<file path="config.mk">
export PLATFORM = asap7
export DESIGN_NAME = mult_share_arbiter
export DESIGN_NICKNAME = d
export VERILOG_FILES = /design/src/rtl/mult_share_pkg.sv /design/src/rtl/mult_share_arbiter_rr_arbiter.sv /design/src/rtl/mult_share_arbiter.sv
export SDC_FILE = /design/constraint.sdc
export NUM_CORES = 1
export LEC_CHECK = 0
export ABC_AREA = 1
export BUFFER_PORTS_ARGS = -buffer_cell BUFx2_ASAP7_75t_R
export CAP_MARGIN = 30
export CORE_UTILIZATION = 30
export CORNER = WC
export CTS_BUF_LIST = BUFx4_ASAP7_75t_R BUFx8_ASAP7_75t_R BUFx16f_ASAP7_75t_R
export DETAILED_ROUTE_END_ITERATION = 16
export PLACE_DENSITY = 0.61
export SETUP_SLACK_MARGIN = 30.0
export SLEW_MARGIN = 20
export SYNTH_ARGS = -nofsm -noshare
export SYNTH_HDL_FRONTEND = slang
export SYNTH_HIERARCHICAL = 1
export SYNTH_MINIMUM_KEEP_SIZE = 0
export SYNTH_SLANG_ARGS = --single-unit
</file>
<file path="constraint.sdc">
# times in ps, capacitances in fF
create_clock -name clk -period 1180 [get_ports clk]
set_clock_uncertainty 5 [all_clocks]
set_input_delay 236 -clock clk [delete_from_list [all_inputs] [get_ports clk]]
set_output_delay 236 -clock clk [all_outputs]
set_load 2 [all_outputs]
</file>
<file path="src/rtl/mult_share_pkg.sv">
// Shared definitions for mult_share_arbiter: FSM state encoding, watchdog limit,
// and bit positions inside a {a_signed, b_signed} sign_mode pair.
package mult_share_pkg;

  typedef logic [1:0] state_t;

  localparam state_t StIdle  = 2'd0;
  localparam state_t StIssue = 2'd1;
  localparam state_t StWait  = 2'd2;
  localparam state_t StResp  = 2'd3;

  // Last WAIT cycle count before the watchdog gives up (6-bit counter).
  localparam logic [5:0] TIMEOUT_LIMIT = 6'd63;

  localparam int unsigned SIGN_A_BIT = 1;
  localparam int unsigned SIGN_B_BIT = 0;

endpackage

</file>
<file path="src/rtl/mult_share_arbiter_rr_arbiter.sv">
// Combinational round-robin arbiter: searches req starting one past last_grant
// and returns a one-hot grant plus its encoded index.
module rr_arbiter #(
  parameter int unsigned NUM_REQ = 4
) (
  input  logic [NUM_REQ-1:0]         req,
  input  logic [$clog2(NUM_REQ)-1:0] last_grant,
  output logic [NUM_REQ-1:0]         grant,
  output logic [$clog2(NUM_REQ)-1:0] grant_idx,
  output logic                       grant_valid
);

  localparam int unsigned IDX_W = $clog2(NUM_REQ);

  int unsigned w_idx;

  // First requester found after last_grant (wrapping) wins.
  always_comb begin
    grant       = '0;
    grant_idx   = '0;
    grant_valid = 1'b0;
    w_idx       = 0;
    for (int unsigned off = 1; off <= NUM_REQ; off++) begin
      w_idx = 32'(last_grant) + off;
      if (w_idx >= NUM_REQ) w_idx = w_idx - NUM_REQ;
      if (!grant_valid && req[w_idx[IDX_W-1:0]]) begin
        grant[w_idx[IDX_W-1:0]] = 1'b1;
        grant_idx               = w_idx[IDX_W-1:0];
        grant_valid             = 1'b1;
      end
    end
  end

endmodule

</file>
<file path="src/rtl/mult_share_arbiter.sv">
// Shares one external multiplier between NUM_REQ requesters. One operation is in
// flight at a time: accept -> issue start pulse -> wait for done -> hold response.
// Optional feature: define MULT_SHARE_TIMEOUT_EN to add a WAIT-state watchdog that
// returns an error response if the multiplier never signals done.
module mult_share_arbiter
  import mult_share_pkg::*;
#(
  parameter int unsigned NUM_REQ = 4,
  parameter int unsigned WIDTH   = 16
) (
  input  logic                         clk,
  input  logic                         rst,
  input  logic [NUM_REQ-1:0]           req_valid,
  output logic [NUM_REQ-1:0]           req_ready,
  input  logic [NUM_REQ*WIDTH-1:0]     req_a,
  input  logic [NUM_REQ*WIDTH-1:0]     req_b,
  input  logic [NUM_REQ*2-1:0]         req_sign_mode,
  output logic                         mul_start,
  output logic [WIDTH-1:0]             mul_multiplicand,
  output logic [WIDTH-1:0]             mul_multiplier,
  output logic [1:0]                   mul_sign_mode,
  input  logic [2*WIDTH-1:0]           mul_product,
  input  logic                         mul_done,
  output logic                         resp_valid,
  input  logic                         resp_ready,
  output logic [$clog2(NUM_REQ)-1:0]   resp_id,
  output logic [2*WIDTH-1:0]           resp_product,
  output logic                         resp_err
);

  localparam int unsigned IDX_W = $clog2(NUM_REQ);

  state_t             r_state;
  state_t             w_state_next;
  logic [IDX_W-1:0]   r_last_grant;
  logic [IDX_W-1:0]   r_id;
  logic [WIDTH-1:0]   r_a;
  logic [WIDTH-1:0]   r_b;
  logic [1:0]         r_sign;
  logic [2*WIDTH-1:0] r_product;

  logic [NUM_REQ-1:0] w_grant;
  logic [IDX_W-1:0]   w_grant_idx;
  logic               w_grant_valid;
  logic               w_accept;
  logic               w_timeout;
  logic [WIDTH-1:0]   w_sel_a;
  logic [WIDTH-1:0]   w_sel_b;
  logic [1:0]         w_sel_sign;

  rr_arbiter #(
    .NUM_REQ (NUM_REQ)
  ) u_rr_arbiter (
    .req         (req_valid),
    .last_grant  (r_last_grant),
    .grant       (w_grant),
    .grant_idx   (w_grant_idx),
    .grant_valid (w_grant_valid)
  );

  // Grants only exist on valid bits, so any grant in IDLE is a transfer.
  assign w_accept  = (r_state == StIdle) && w_grant_valid;
  assign req_ready = (r_state == StIdle) ? w_grant : '0;

  // Operand mux for the granted requester.
  always_comb begin
    w_sel_a    = '0;
    w_sel_b    = '0;
    w_sel_sign = '0;
    for (int i = 0; i < NUM_REQ; i++) begin
      if (w_grant[i]) begin
        w_sel_a    = req_a[i*WIDTH +: WIDTH];
        w_sel_b    = req_b[i*WIDTH +: WIDTH];
        w_sel_sign = req_sign_mode[i*2 +: 2];
      end
    end
  end

`ifdef MULT_SHARE_TIMEOUT_EN
  logic [5:0] r_wd_cnt;
  logic       r_resp_err;

  assign w_timeout = (r_wd_cnt == TIMEOUT_LIMIT);
  assign resp_err  = r_resp_err;

  // Watchdog: cleared while issuing, counts each WAIT cycle without done.
  always_ff @(posedge clk) begin
    if (rst) begin
      r_wd_cnt <= '0;
    end else if (r_state == StIssue) begin
      r_wd_cnt <= '0;
    end else if (r_state == StWait && !mul_done && !w_timeout) begin
      r_wd_cnt <= r_wd_cnt + 6'd1;
    end
  end

  // Error flag: done wins over a simultaneous timeout.
  always_ff @(posedge clk) begin
    if (rst) begin
      r_resp_err <= 1'b0;
    end else if (r_state == StWait) begin
      if (mul_done)       r_resp_err <= 1'b0;
      else if (w_timeout) r_resp_err <= 1'b1;
    end
  end
`else
  assign w_timeout = 1'b0;
  assign resp_err  = 1'b0;
`endif

  // Next-state logic; mul_done outside WAIT is ignored.
  always_comb begin
    w_state_next = r_state;
    unique case (r_state)
      StIdle:  if (w_accept) w_state_next = StIssue;
      StIssue: w_state_next = StWait;
      StWait:  if (mul_done || w_timeout) w_state_next = StResp;
      StResp:  if (resp_ready) w_state_next = StIdle;
      default: w_state_next = StIdle;
    endcase
  end

  // State register.
  always_ff @(posedge clk) begin
    if (rst) r_state <= StIdle;
    else     r_state <= w_state_next;
  end

  // Transaction latches and round-robin pointer.
  always_ff @(posedge clk) begin
    if (rst) begin
      r_last_grant <= IDX_W'(NUM_REQ - 1);
      r_id         <= '0;
      r_a          <= '0;
      r_b          <= '0;
      r_sign       <= '0;
      r_product    <= '0;
    end else begin
      if (w_accept) begin
        r_last_grant <= w_grant_idx;
        r_id         <= w_grant_idx;
        r_a          <= w_sel_a;
        r_b          <= w_sel_b;
        r_sign       <= w_sel_sign;
      end
      if (r_state == StWait) begin
        if (mul_done)       r_product <= mul_product;
        else if (w_timeout) r_product <= '0;
      end
    end
  end

  assign mul_start        = (r_state == StIssue);
  assign mul_multiplicand = r_a;
  assign mul_multiplier   = r_b;
  assign mul_sign_mode    = {r_sign[SIGN_A_BIT], r_sign[SIGN_B_BIT]};
  assign resp_valid       = (r_state == StResp);
  assign resp_id          = r_id;
  assign resp_product     = r_product;

endmodule

</file>
# ---- After elaboration in Yosys (flattened, before gate mapping)
# Cells that the tools add are included.
# Widths: inputs -> output; s select.
dict set report word_totals {
  register_bits 72
  output_inout_bits 75
}
dict set report classes {
  mux 50
  n_reduce_logical 14
  n_lt_le_gt_ge 12
  bitwise 3
  n_addsub 8
  eq_ne 6
}
# cell n
set op_table {}
lappend op_table {{$mux 16} 8}
lappend op_table {{$mux 32} 1}
lappend op_table {{$mux 2} 15}
lappend op_table {{$mux 4} 5}
lappend op_table {{$lt 2x3->1 const B} 4}
lappend op_table {{$mux 1} 12}
lappend op_table {{$or 4x4->4} 3}
lappend op_table {{$ge 3x3->1 const B} 3}
lappend op_table {{$bmux 1 s2} 4}
lappend op_table {{$demux 1 s2} 4}
lappend op_table {{$ge 2x1->1 const B} 4}
lappend op_table {{$logic_and 1x1->1} 8}
lappend op_table {{$pmux 2 s4} 1}
lappend op_table {{$sub 2x1->2 const B} 4}
lappend op_table {{$add 2x2->3 const B} 2}
lappend op_table {{$add 2x3->4 const B} 1}
lappend op_table {{$eq 2x2->1 const B} 2}
lappend op_table {{$ge 4x3->1 const B} 1}
lappend op_table {{$ne 2x2->1 const B} 2}
lappend op_table {{$add 2x1->3 const B} 1}
lappend op_table {{$logic_not 1->1} 3}
lappend op_table {{$reduce_and 3->1} 1}
lappend op_table {{$eq 2x1->1 const B} 1}
lappend op_table {{$logic_not 2->1} 1}
lappend op_table {{2 further kinds} 2}

# ---- Depth between registers and ports, before layout
# Gate-level depths: netlist of the first run.
dict set report depth {
  word_depth 19
  mapped_depth 18
  ltp_nobuf 15
}

# ---- Modules after synthesis
# The synthesis of the first run kept the hierarchy.
# mod area_each_um2 cells_each n_inst
set by_module_without_submodules {}
lappend by_module_without_submodules {mult_share_arbiter 74.431 598 1}
lappend by_module_without_submodules {rr_arbiter 8.398 78 1}

# ---- Worst setup path after synthesis of the first run
# No wires, ideal clock.
dict set report synth_path {
  path_kind {input to output}
  from {input port req_valid[3]}
  to {output port req_ready[0]}
  arrival_ps 641.8
  slack_ps 297.2
  path_buffers 2
  stages 10
  required_time_ps 939.0
  cell_sequence {NAND2x1 > AOI21x1 > NOR2x1 > INVx3 > NOR3x2 > NAND2x2 > OAI21x1 > BUFx2 > BUFx2 > AND3x1}
}
dict set report synth_via {
  elab_chain_len 13
}
# item line_no
set synth_lines {}
lappend synth_lines {{start, declared} mult_share_arbiter.sv:13} ;# input logic [NUM_REQ-1:0] req_valid,
lappend synth_lines {{$bmux 1 s2} mult_share_arbiter_rr_arbiter.sv:26} ;# if (!grant_valid && req[w_idx[IDX_W-1:0]]) begin
lappend synth_lines {{$mux 1 (not written as such)} mult_share_arbiter_rr_arbiter.sv:26}
lappend synth_lines {{$mux 1} mult_share_arbiter_rr_arbiter.sv:26}
lappend synth_lines {{$logic_not 1->1} mult_share_arbiter_rr_arbiter.sv:26}
lappend synth_lines {{$logic_and 1x1->1} mult_share_arbiter_rr_arbiter.sv:26}
lappend synth_lines {{$mux 1} mult_share_arbiter_rr_arbiter.sv:26}
lappend synth_lines {{$logic_not 1->1} mult_share_arbiter_rr_arbiter.sv:26}
lappend synth_lines {{$logic_and 1x1->1} mult_share_arbiter_rr_arbiter.sv:26}
lappend synth_lines {{$mux 1} mult_share_arbiter_rr_arbiter.sv:26}
lappend synth_lines {{$logic_not 1->1} mult_share_arbiter_rr_arbiter.sv:26}
lappend synth_lines {{$logic_and 1x1->1} mult_share_arbiter_rr_arbiter.sv:26}
lappend synth_lines {{$mux 4 *} mult_share_arbiter_rr_arbiter.sv:26}
lappend synth_lines {{via w_grant[0]} mult_share_arbiter.sv:42} ;# logic [NUM_REQ-1:0] w_grant;
lappend synth_lines {{$mux 4 *} mult_share_arbiter.sv:63} ;# assign req_ready = (r_state == StIdle) ? w_grant : '0;
lappend synth_lines {{end, declared} mult_share_arbiter.sv:14} ;# output logic [NUM_REQ-1:0] req_ready,
# Mark *: on every way through the listed nets, which the timed path passes. The rest lies on a longest branch. The select of a mux whose other input is x is not followed.

# ---- Worst setup path in the final report of the first run
dict set report layout_path {
  from {register r_last_grant[0]}
  to {output port req_ready[1]}
}
dict set report layout_via {
  elab_chain_len 16
}
# item line_no
set layout_lines {}
lappend layout_lines {{start, declared} mult_share_arbiter.sv:35} ;# logic [IDX_W-1:0] r_last_grant;
lappend layout_lines {{start signal, assigned} mult_share_arbiter.sv:132} ;# r_last_grant <= IDX_W'(NUM_REQ - 1);
lappend layout_lines {{start signal, assigned} mult_share_arbiter.sv:140} ;# r_last_grant <= w_grant_idx;
lappend layout_lines {{parallel branches: the longest is 14 deep, another holds $add 2x1->3} --}
lappend layout_lines {{$mux 4 *} mult_share_arbiter_rr_arbiter.sv:26}
lappend layout_lines {{via w_grant[1]} mult_share_arbiter.sv:42}
lappend layout_lines {{$mux 4 *} mult_share_arbiter.sv:63}
# Mark *: on every way through the listed nets, which the timed path passes. The select of a mux whose other input is x is not followed.

==> results of run 1 <==
[cell type report]
cell class	count	share of cell area, %
Multi-Input combinational cell	464	49.8
Sequential cell	72	20.2
Timing Repair Buffer	265	19.9
Inverter	87	3.95
Tap cell	122	3.42
Clock buffer	12	1.81
Clock inverter	4	0.869
Tie cell	1	0.0421
[cell families (layout without fill, tap and decap cells)]
| kind of cell | Yosys count | count (layout) | synth area share [%] |
|---|---|---|---|
| AO/OA/AOI/OAI | 229 | 229 | 31.9 |
| flip-flops | 72 | 72 | 25.3 |
| AND/OR/NAND/NOR | 233 | 233 | 30.1 |
| XOR/XNOR | 2 | 2 | 0.387 |
| buffers and inverters | 139 | 368 | 12.1 |
| other | 1 | 1 | 0.0528 |
[power by group through the flow]
stage	Combinational [mW]	Clock [mW]	Sequential (mW)
finish	0.366	0.0523	0.0876
detailed placement	0.362	0	0.0904
global placement	0.360	0	0.0903
floorplan	0.335	0	0.0890
CTS	0.363	0.0542	0.0877
global route	0.388	0.0559	0.0883
[stage by stage]
stage,worst slack [ps],hold slack (ps)
floorplan,297,70.8
global placement,210,72.4
detailed placement,199,73.2
CTS,102,73.3
global route,69.0,74.1
finish,107,71.8
[layer usage]
metal	wire (um)	global-route usage [%]	vias up	part of all wire, %
M3	874	13.3	365	42
M4	245	3.73	140	12
M5	132	2.71	4	6.3
M1	-	-	2613	-
M2	842	16.7	3321	40
M6	0	0	0	0
M7	0	0	-	0
[sequential cells by signal, summed over array words and instances (netlist names)]
name / count
r_state: 2
mul_sign_mode: 2
mul_multiplicand: 16
r_last_grant: 2
resp_product: 32
mul_multiplier: 16
resp_id: 2
[layout by cell type, fill, tap and decap left out, drive strengths merged]
master and count:
CKINVDC 2, NOR2 121, OR3 2, AND3 2, OA21 1, TIELO 1, BUF 277, NOR3 3
XNOR2 1, DFFHQN 72, NAND3 38, AND2 2, XOR2 1, AOI21 143, OAI21 75, AO21 8
OA211 2, NAND2 65, INV 89
[how the worst max path moves through the flow]
stage	slack [ps]	endpoint	cells after the start
2_1_floorplan	297	req_ready[0]	10
3_3_place_gp	210	req_ready[1]	13
3_5_place_dp	199	req_ready[1]	13
4_1_cts	102	req_ready[1]	12
5_1_grt	69	req_ready[1]	12
6_report	107	req_ready[1]	12
==> run metrics, run 1 <==
result of the run=finished clean; number of library cell types mapped by synthesis=30; quantity of gates resized following cts=0; kind of critical path=reg -> out; reg2reg end=mul_multiplicand[10]; net switching power=0.269 mW; nets in the synthesized netlist=between 800 and 900; drt pass-1 iters=3; GRT Overall Usage=7.38%; final weighted congestion in routability-driven placement=0.540; wire length of the first global-routing pass=3250 um; share of async-settable or async-resettable flops after synthesis=0%; Initial Util=30.3%; FF-to-FF setup slack=258 ps; total chip power=between 0.5 and 0.6 mW; Cell Rows=61; type of the most critical hold path=reg -> reg; root buffer cell=BUFx4; Synth top cells by count=AOI21x1 (143), NOR2x1 (99), INVx1 (81), OAI21x1 (75), DFFHQNx1 (72); relative contribution of the clock network to total power=10.3%; transition time of the tightest slew-check pin=233 ps; final-report hold violation count=0; Cell Chain, Critical Path=INVx1 > INVx5 > NAND2x1 > AOI21x1 > NOR2x1 > INVx3 > NOR3x2 > NAND3x1 > NAND2x1 > INVx3 > NOR2x1 > BUFx2; first-iteration detailed-routing DRC count=67; maximum achievable frequency=932 MHz; slowest stage cell on the critical path=INVx1; Critical Path Max Stage Delay=110 ps; number of placed instances, taps included=around 1000; shortest period the worst path allows=1073 ps; Num CTS Buffers=9; Critical path origin=r_last_grant[0]; cell internal power dissipation=0.235 mW; maximum fanout along the worst path=19; total negative setup slack=0 ps; leading cell types by total area after synthesis=DFFHQNx1 (25%), AOI21x1 (20%), OAI21x1 (11%), NOR2x1 (10%), NAND3x1 (7.4%); final-report max-slew violation count=0; most common cell in the netlist=AOI21x1; number of buffers inserted by hold repair at cts=0; part of the power in combinational logic=72.3%; proportion of layout cells with a drive suffix above 1=35.5%; startpoint of the worst register-to-register path=r_last_grant[0]; final clock period utilization by the worst path=91.0%; area of combinational cells with multiple inputs=between 50 and 60 um2; number of buffer and inverter instances along the worst setup path=5; Total Die Area=347 um2; number of maximum-capacitance constraint violations=0; via count of the first global-routing pass=6298; vias after detailed routing=6443; mean cell area of the mapped netlist=0.123 um2; top-area cell type share of the netlist area=between 20% and 30%; number of port buffers=about 250; clock tree from TritonCTS=done; sequential area share after synthesis=between 20 and 30%; VDD IR max=between 1500 and 2000 uV; final HPWL from detailed placement=about 1600 um; sequential share of power=17.3%; detail-routed via count per cell=~6.3; number of sinks handled by clock tree synthesis=~70; io pins=251; relative slew slack=27.2%; Worst EP arrival=832 ps; clock-pin transition on the worst setup and hold timing paths=44 ps; post-synthesis instance total=676; aggregate routed wire length=roughly 2100 um; vertical extent of the die=between 15 and 20 um; hold depth=1; switching part of the total power=53.2%; critical path endpoint category=output port; largest net degree at the start of global routing=73; Skew-Pair Late Insertion Delay=roughly 96 ps; aggregate global routing overflow=0; Power per Cell Area=4860 nW/um2; Placeable Area=273 um2; yosys synthesis warning count=33; launch point of the worst hold path=resp_product[29]; diodes inserted=0; type of origin of the critical path=flop; Critical Path RT=roughly 940 ps; number of cell instances on the worst register-to-register path=15; most area-hungry cell type in the Yosys netlist=DFFHQNx1; area of placed instances=99.4 um2; CP top delay family=buffers and inverters; Post-CTS Repair Setup Buffers=0; netlist area before placement=slightly above 80 um2; remaining number of nets flagged by the antenna check after routing=0; drt wl/cell=around 2 um; Worst Hold End=resp_product[29]; unrepaired setup endpoints after global routing=false; number of failing setup endpoints in the final timing report=0; width of the die=18.6 um; area of all placed cells without fillers=104 um2; number of levels in the clock H-tree=3; Main synth FF type=DFFHQNx1; FF+latch count, synth=72; residual DRC count=0; final standard cell count with taps included and fillers excluded=1027; share of the core filled with cells in the final layout=roughly two fifths; Post-layout nets=roughly 1100; leakage component of the power=~1200 nW; footprint of the flip-flops and latches=21.0 um2; final-layout fill cell count=1420; area growth from synthesis to layout=25.5%; Bufs on Longest Clock Path=2
Power figures use the tool's default switching activity.
==> run 2, diff against run 1 <==
- ABC_AREA: 1 -> default
- PLACE_DENSITY: 0.61 -> 0.64
==> run metrics, run 2 <==
result of the run=finished clean; largest net degree at the start of global routing=51; Worst EP arrival=497 ps; drt pass-1 iters=4; hold slack final=93.8 ps; maximum fanout along the worst path=8; footprint of the flip-flops and latches=21.0 um2; share of async-settable or async-resettable flops after synthesis=0%; number of failing setup endpoints in the final timing report=0; diodes inserted=0; Placeable Area=207 um2; Cell Rows=53; proportion of layout cells with a drive suffix above 1=between 50 and 60%; top metal layer carrying routed signals=M5; final HPWL from detailed placement=about 1300 um; vertical extent of the die=16.5 um; detail-routed via count per cell=6.66; leakage component of the power=966 nW; io pins=251; relative slew slack=28.3%; mean cell area of the mapped netlist=around 0.12 um2; final clock period utilization by the worst path=62.5%; leading cell types by total area after synthesis=DFFHQNx1 (33%), OA211x2 (12%), AO221x1 (7.6%), OA21x2 (6.6%), AND3x1 (5.5%); root buffer cell=BUFx4; unrepaired setup endpoints after global routing=false; maximum achievable frequency=about 1400 MHz; number of buffers inserted by hold repair at cts=0; shortest period the worst path allows=738 ps; GRT Overall Usage=7.80%; VDD IR max=501 uV; wire length of the first global-routing pass=between 2000 and 3000 um; most common cell after layout, fill and taps aside=BUFx2; Post-layout nets=883; width of the die=16.5 um; transition time of the tightest slew-check pin=229 ps; kind of critical path=in -> out; Critical Path RT=939 ps; critical path endpoint category=output port; type of origin of the critical path=input port; top-area cell type share of the netlist area=33.2%; netlist area before placement=63.2 um2; Main synth FF type=DFFHQNx1; most common cell in the netlist=INVx1; via count of the first global-routing pass=5269; total chip power=approximately 0.19 mW; aggregate routed wire length=roughly 1800 um; leading cell types in the layout, fill and taps excluded=BUFx2 (253), INVx1 (78), DFFHQNx1 (72); M4 WL post-DR=between 200 and 250 um; yosys synthesis warning count=33; number of sinks handled by clock tree synthesis=72; sequential area share after synthesis=roughly 33%; aggregate global routing overflow=0; area growth from synthesis to layout=24.9%; final-report hold violation count=0; Total Die Area=273 um2; Bufs on Longest Clock Path=2; remaining number of nets flagged by the antenna check after routing=0; routed length on M2=667 um; number of maximum-capacitance constraint violations=0; residual DRC count=0; most area-hungry cell type in the Yosys netlist=DFFHQNx1; flip-flop count of the largest register after layout=32; Skew-Pair Late Insertion Delay=roughly 90 ps; final weighted congestion in routability-driven placement=between 0.5 and 0.6; type of the most critical hold path=reg -> reg; clock tree from TritonCTS=done; Power per Cell Area=2410 nW/um2; total negative setup slack=0 ps; quantity of gates resized following cts=0; nets in the synthesized netlist=696; final-layout fill cell count=1044; Synth top cells by count=INVx1 (80), DFFHQNx1 (72), OA211x2 (67), OA21x2 (41), AND3x1 (40); post-synthesis instance total=520; number of library cell types mapped by synthesis=29; clock-pin transition on the worst setup and hold timing paths=35 ps; final-report max-slew violation count=0; FF+latch count, synth=72; area of combinational cells with multiple inputs=30.4 um2; share of the core filled with cells in the final layout=between 30% and 40%; Num CTS Buffers=9; Initial Util=30.5%; drt wl/cell=2.21 um; routed length on M3=740 um; number of port buffers=249; first-iteration detailed-routing DRC count=184; vias after detailed routing=5449; number of levels in the clock H-tree=3; Post-CTS Repair Setup Buffers=0
## run 2: cell count changes in the layout (fill, tap and decap cells not counted), moves of 38 or more
| cell | change |
|---|---|
| AOI21x1 | -141 |
| NOR2x1 | -96 |
| OAI21x1 | -74 |
| OA211x2 | +65 |
| OA21x2 | +40 |
| AND3x1 | +38 |
| NAND3x1 | -38 |
## run 2: final cells by class
cell class / instances / share of cell area (%)
tie cells: 1 / 0.0554
well taps: 106 / 3.92
clock inverters: 3 / 0.259
multi-input cells: 287 / 38.5
inverters: 80 / 4.47
repair buffers: 256 / 23.8
clock buffers: 13 / 2.33
flip-flops and latches: 72 / 26.6
## run 2: worst max-delay path, cell delays in order
cell	delay [ps]
BUFx2	35
OR2x2	46
AOI221x1	86
AND3x1	57
BUFx2	34
## run 2: stage by stage
step | setup slack (ps) | cells | instance area, um2
after global placement | 441 | 800 | 76.6
final | 442 | 818 | 79.0
after floorplan | 487 | 520 | 63.2
after global routing | 420 | 818 | 79.0
after CTS | 439 | 816 | 78.7
after detailed placement | 440 | 800 | 76.6
## run 2: metal layers
metal  global-route usage, %  vias up
M7                         0        -
M2                      17.5     2758
M4                      3.66      144
M1                         -     2155
M5                      3.80        0
M6                         0        0
M3                      13.7      392
## run 2: path summary, 6_finish.rpt
path,slack [ps],startpoint,end,cells after the start
hold / removal,94,mul_multiplicand[14],mul_multiplicand[14],2
setup reg to reg,539,r_last_grant[1],mul_sign_mode[1],8
hold reg to reg,94,mul_multiplicand[14],mul_multiplicand[14],2
setup / recovery,442,req_valid[1],req_ready[2],5
## run 2: logic make-up (layout without fill, tap and decap cells)
group / Yosys count / count (layout) / share of synthesized area [%]
compound gates: 159 / 159 / 29.8
other cells: 1 / 1 / 0.0692
buf+inv: 160 / 352 / 18.6
simple gates: 128 / 128 / 18.4
flops: 72 / 72 / 33.2
## run 2: where the power goes
part           internal [mW]  switching (mW)  total (mW)  leakage [nW]
Sequential            0.0696         0.00372      0.0736           197
Combinational         0.0368          0.0348      0.0724           732
Clock                 0.0237          0.0207      0.0445          36.8
Total                  0.130          0.0593       0.190           966
==> run 3, diff against run 2 <==
- clock period: 1180 -> 710 ps (I/O delays scaled with it)
==> run metrics, run 3 (synthesis results as in run 2) <==
maximum fanout along the worst path=30; result of the run=finished clean; diodes inserted=0; number of buffer and inverter instances along the worst setup path=3; number of maximum-capacitance constraint violations=0; transition time of the tightest slew-check pin=207 ps; Power per Cell Area=slightly below 4000 nW/um2; aggregate routed wire length=about 1800 um; cell internal power dissipation=about 0.20 mW; first-iteration detailed-routing DRC count=245; number of buffers inserted by hold repair at cts=0; area of placed instances=77.0 um2; most common cell after layout, fill and taps aside=BUFx2; Skew-Pair Late Insertion Delay=94 ps; pre-CTS worst setup slack=72.6 ps; Total Die Area=between 200 and 300 um2; drt pass-1 iters=6; hold slack final=52.8 ps; final worst slack=101 ps; GRT Overall Usage=7.86%; root buffer cell=BUFx4; kind of critical path=reg -> out; critical path endpoint category=output port; Most Used Layer, Global Route=M2; type of origin of the critical path=flop; type of the most critical hold path=in -> reg; Cell Rows=53; final-report hold violation count=0; number of levels in the clock H-tree=3; total chip power=0.305 mW; residual DRC count=0; maximum achievable frequency=roughly 1600 MHz; proportion of layout cells with a drive suffix above 1=~56%; final weighted congestion in routability-driven placement=between 0.5 and 0.6; GR M2 Demand/Resource=18.1%; relative slew slack=35.2%; Worst EP arrival=462 ps; CP top delay family=buffers and inverters; part of the power in combinational logic=approximately two fifths; aggregate global routing overflow=0; leakage component of the power=around 970 nW; Critical Path RT=563 ps; clock tree from TritonCTS=done; relative contribution of the clock network to total power=~20%; total negative setup slack=0 ps; net switching power=0.104 mW; Critical Path Max Stage Delay=between 90 and 100 ps; wire length of the first global-routing pass=2670 um; io pins=around 250; final HPWL from detailed placement=1340 um; shortest period the worst path allows=609 ps; largest net degree at the start of global routing=46; flip-flop count of the largest register after layout=32; Placeable Area=207 um2; Post-layout nets=888; width of the die=16.5 um; sequential share of power=roughly two fifths; vertical extent of the die=between 15 and 20 um; final-report max-slew violation count=0; M3 GRT Util=13.2%; final clock period utilization by the worst path=approximately 86%; remaining number of nets flagged by the antenna check after routing=0; via count of the first global-routing pass=5216; number of sinks handled by clock tree synthesis=72; number of failing setup endpoints in the final timing report=0; clock-pin transition on the worst setup and hold timing paths=40 ps; Initial Util=30.5%; Bufs on Longest Clock Path=2; vias after detailed routing=5540; unrepaired setup endpoints after global routing=false; slowest stage cell on the critical path=DFFHQNx1; area growth from synthesis to layout=25.5%; area of all placed cells without fillers=79.3 um2; switching part of the total power=34.1%; detail-routed via count per cell=6.73; VDD IR max=871 uV; number of port buffers=roughly 250; drt wl/cell=2.23 um; leading cell types in the layout, fill and taps excluded=BUFx2 (255), INVx1 (77), DFFHQNx1 (72); M4 Usage GRT=between 4 and 5%; Cell Chain, Critical Path=INVx2 > AO21x1 > AOI221x1 > BUFx6f > AND3x1 > BUFx2; Num CTS Buffers=9
==> run 3: changes by cell type in the layout (fill, tap and decap cells not counted) <==
cell and change:
BUFx10 +1, BUFx16f -2, BUFx2 +2, BUFx4 -1, BUFx5 +1, BUFx6f +1
BUFx8 -1, CKINVDCx5p33 +1, INVx1 -1, INVx2 +1, INVx6 +3
==> run 3: what timing repair did <==
action | 4_1_cts | 5_1_grt
resized for setup | 2 | 0
endpoints found under the hold margin | 0 | 0
setup endpoints to repair | 1 | 1
cloned | 0 | 0
pin swaps | 0 | 0
setup buffers | 0 | 2
==> run 3: worst reg2reg max path: cells and delay by family, from the launching register on <==
kind | cells | stage delay, ps
flip-flops | 1 | 91
buffers and inverters | 4 | 210
AND/OR/NAND/NOR | 2 | 111
AO/OA/AOI/OAI | 4 | 146
==> run 3: power groups by stage <==
stage	logic [mW]	registers, mW	clock network [mW]
after floorplan	0.0993	0.125	0
after global placement	0.120	0.126	0
after detailed placement	0.120	0.126	0
after CTS	0.121	0.122	0.0630
after global routing	0.128	0.123	0.0658
final	0.122	0.122	0.0616
==> run 3: per-stage QoR <==
step | std cells | utilization (%)
floorplan | 520 | -
global placement | 803 | 37.2
detailed placement | 803 | 37.2
CTS | 819 | 38.1
global route | 823 | 38.3
finish | 823 | 38.3
==> run 3: area by class of cell <==
class	count	area (um2)
Fill cell	1071	128
Tie cell	1	0.0437
Sequential cell	72	21.0
Multi-Input combinational cell	287	30.4
Clock buffer	9	0.919
Inverter	80	3.54
Timing Repair Buffer	261	19.4
Tap cell	106	3.09
Clock inverter	7	0.875
==> run 3: routing by layer <==
layer	wire length (um)	vias up
M4	259	150
M5	149	2
M6	0	0
M2	692	2748
M7	0	-
M3	737	475
M1	-	2165
==> run 3: path summary, 6_finish.rpt <==
path | start | end | slack (ps) | cells after the start
worst min register to register | mul_multiplicand[14] | mul_multiplicand[14] | 93 | 2
worst max register to register | r_last_grant[0] | mul_multiplicand[1] | 144 | 10
worst min-delay path | resp_ready | r_state[1] | 53 | 2
worst max-delay path | r_last_grant[1] | req_ready[2] | 101 | 6
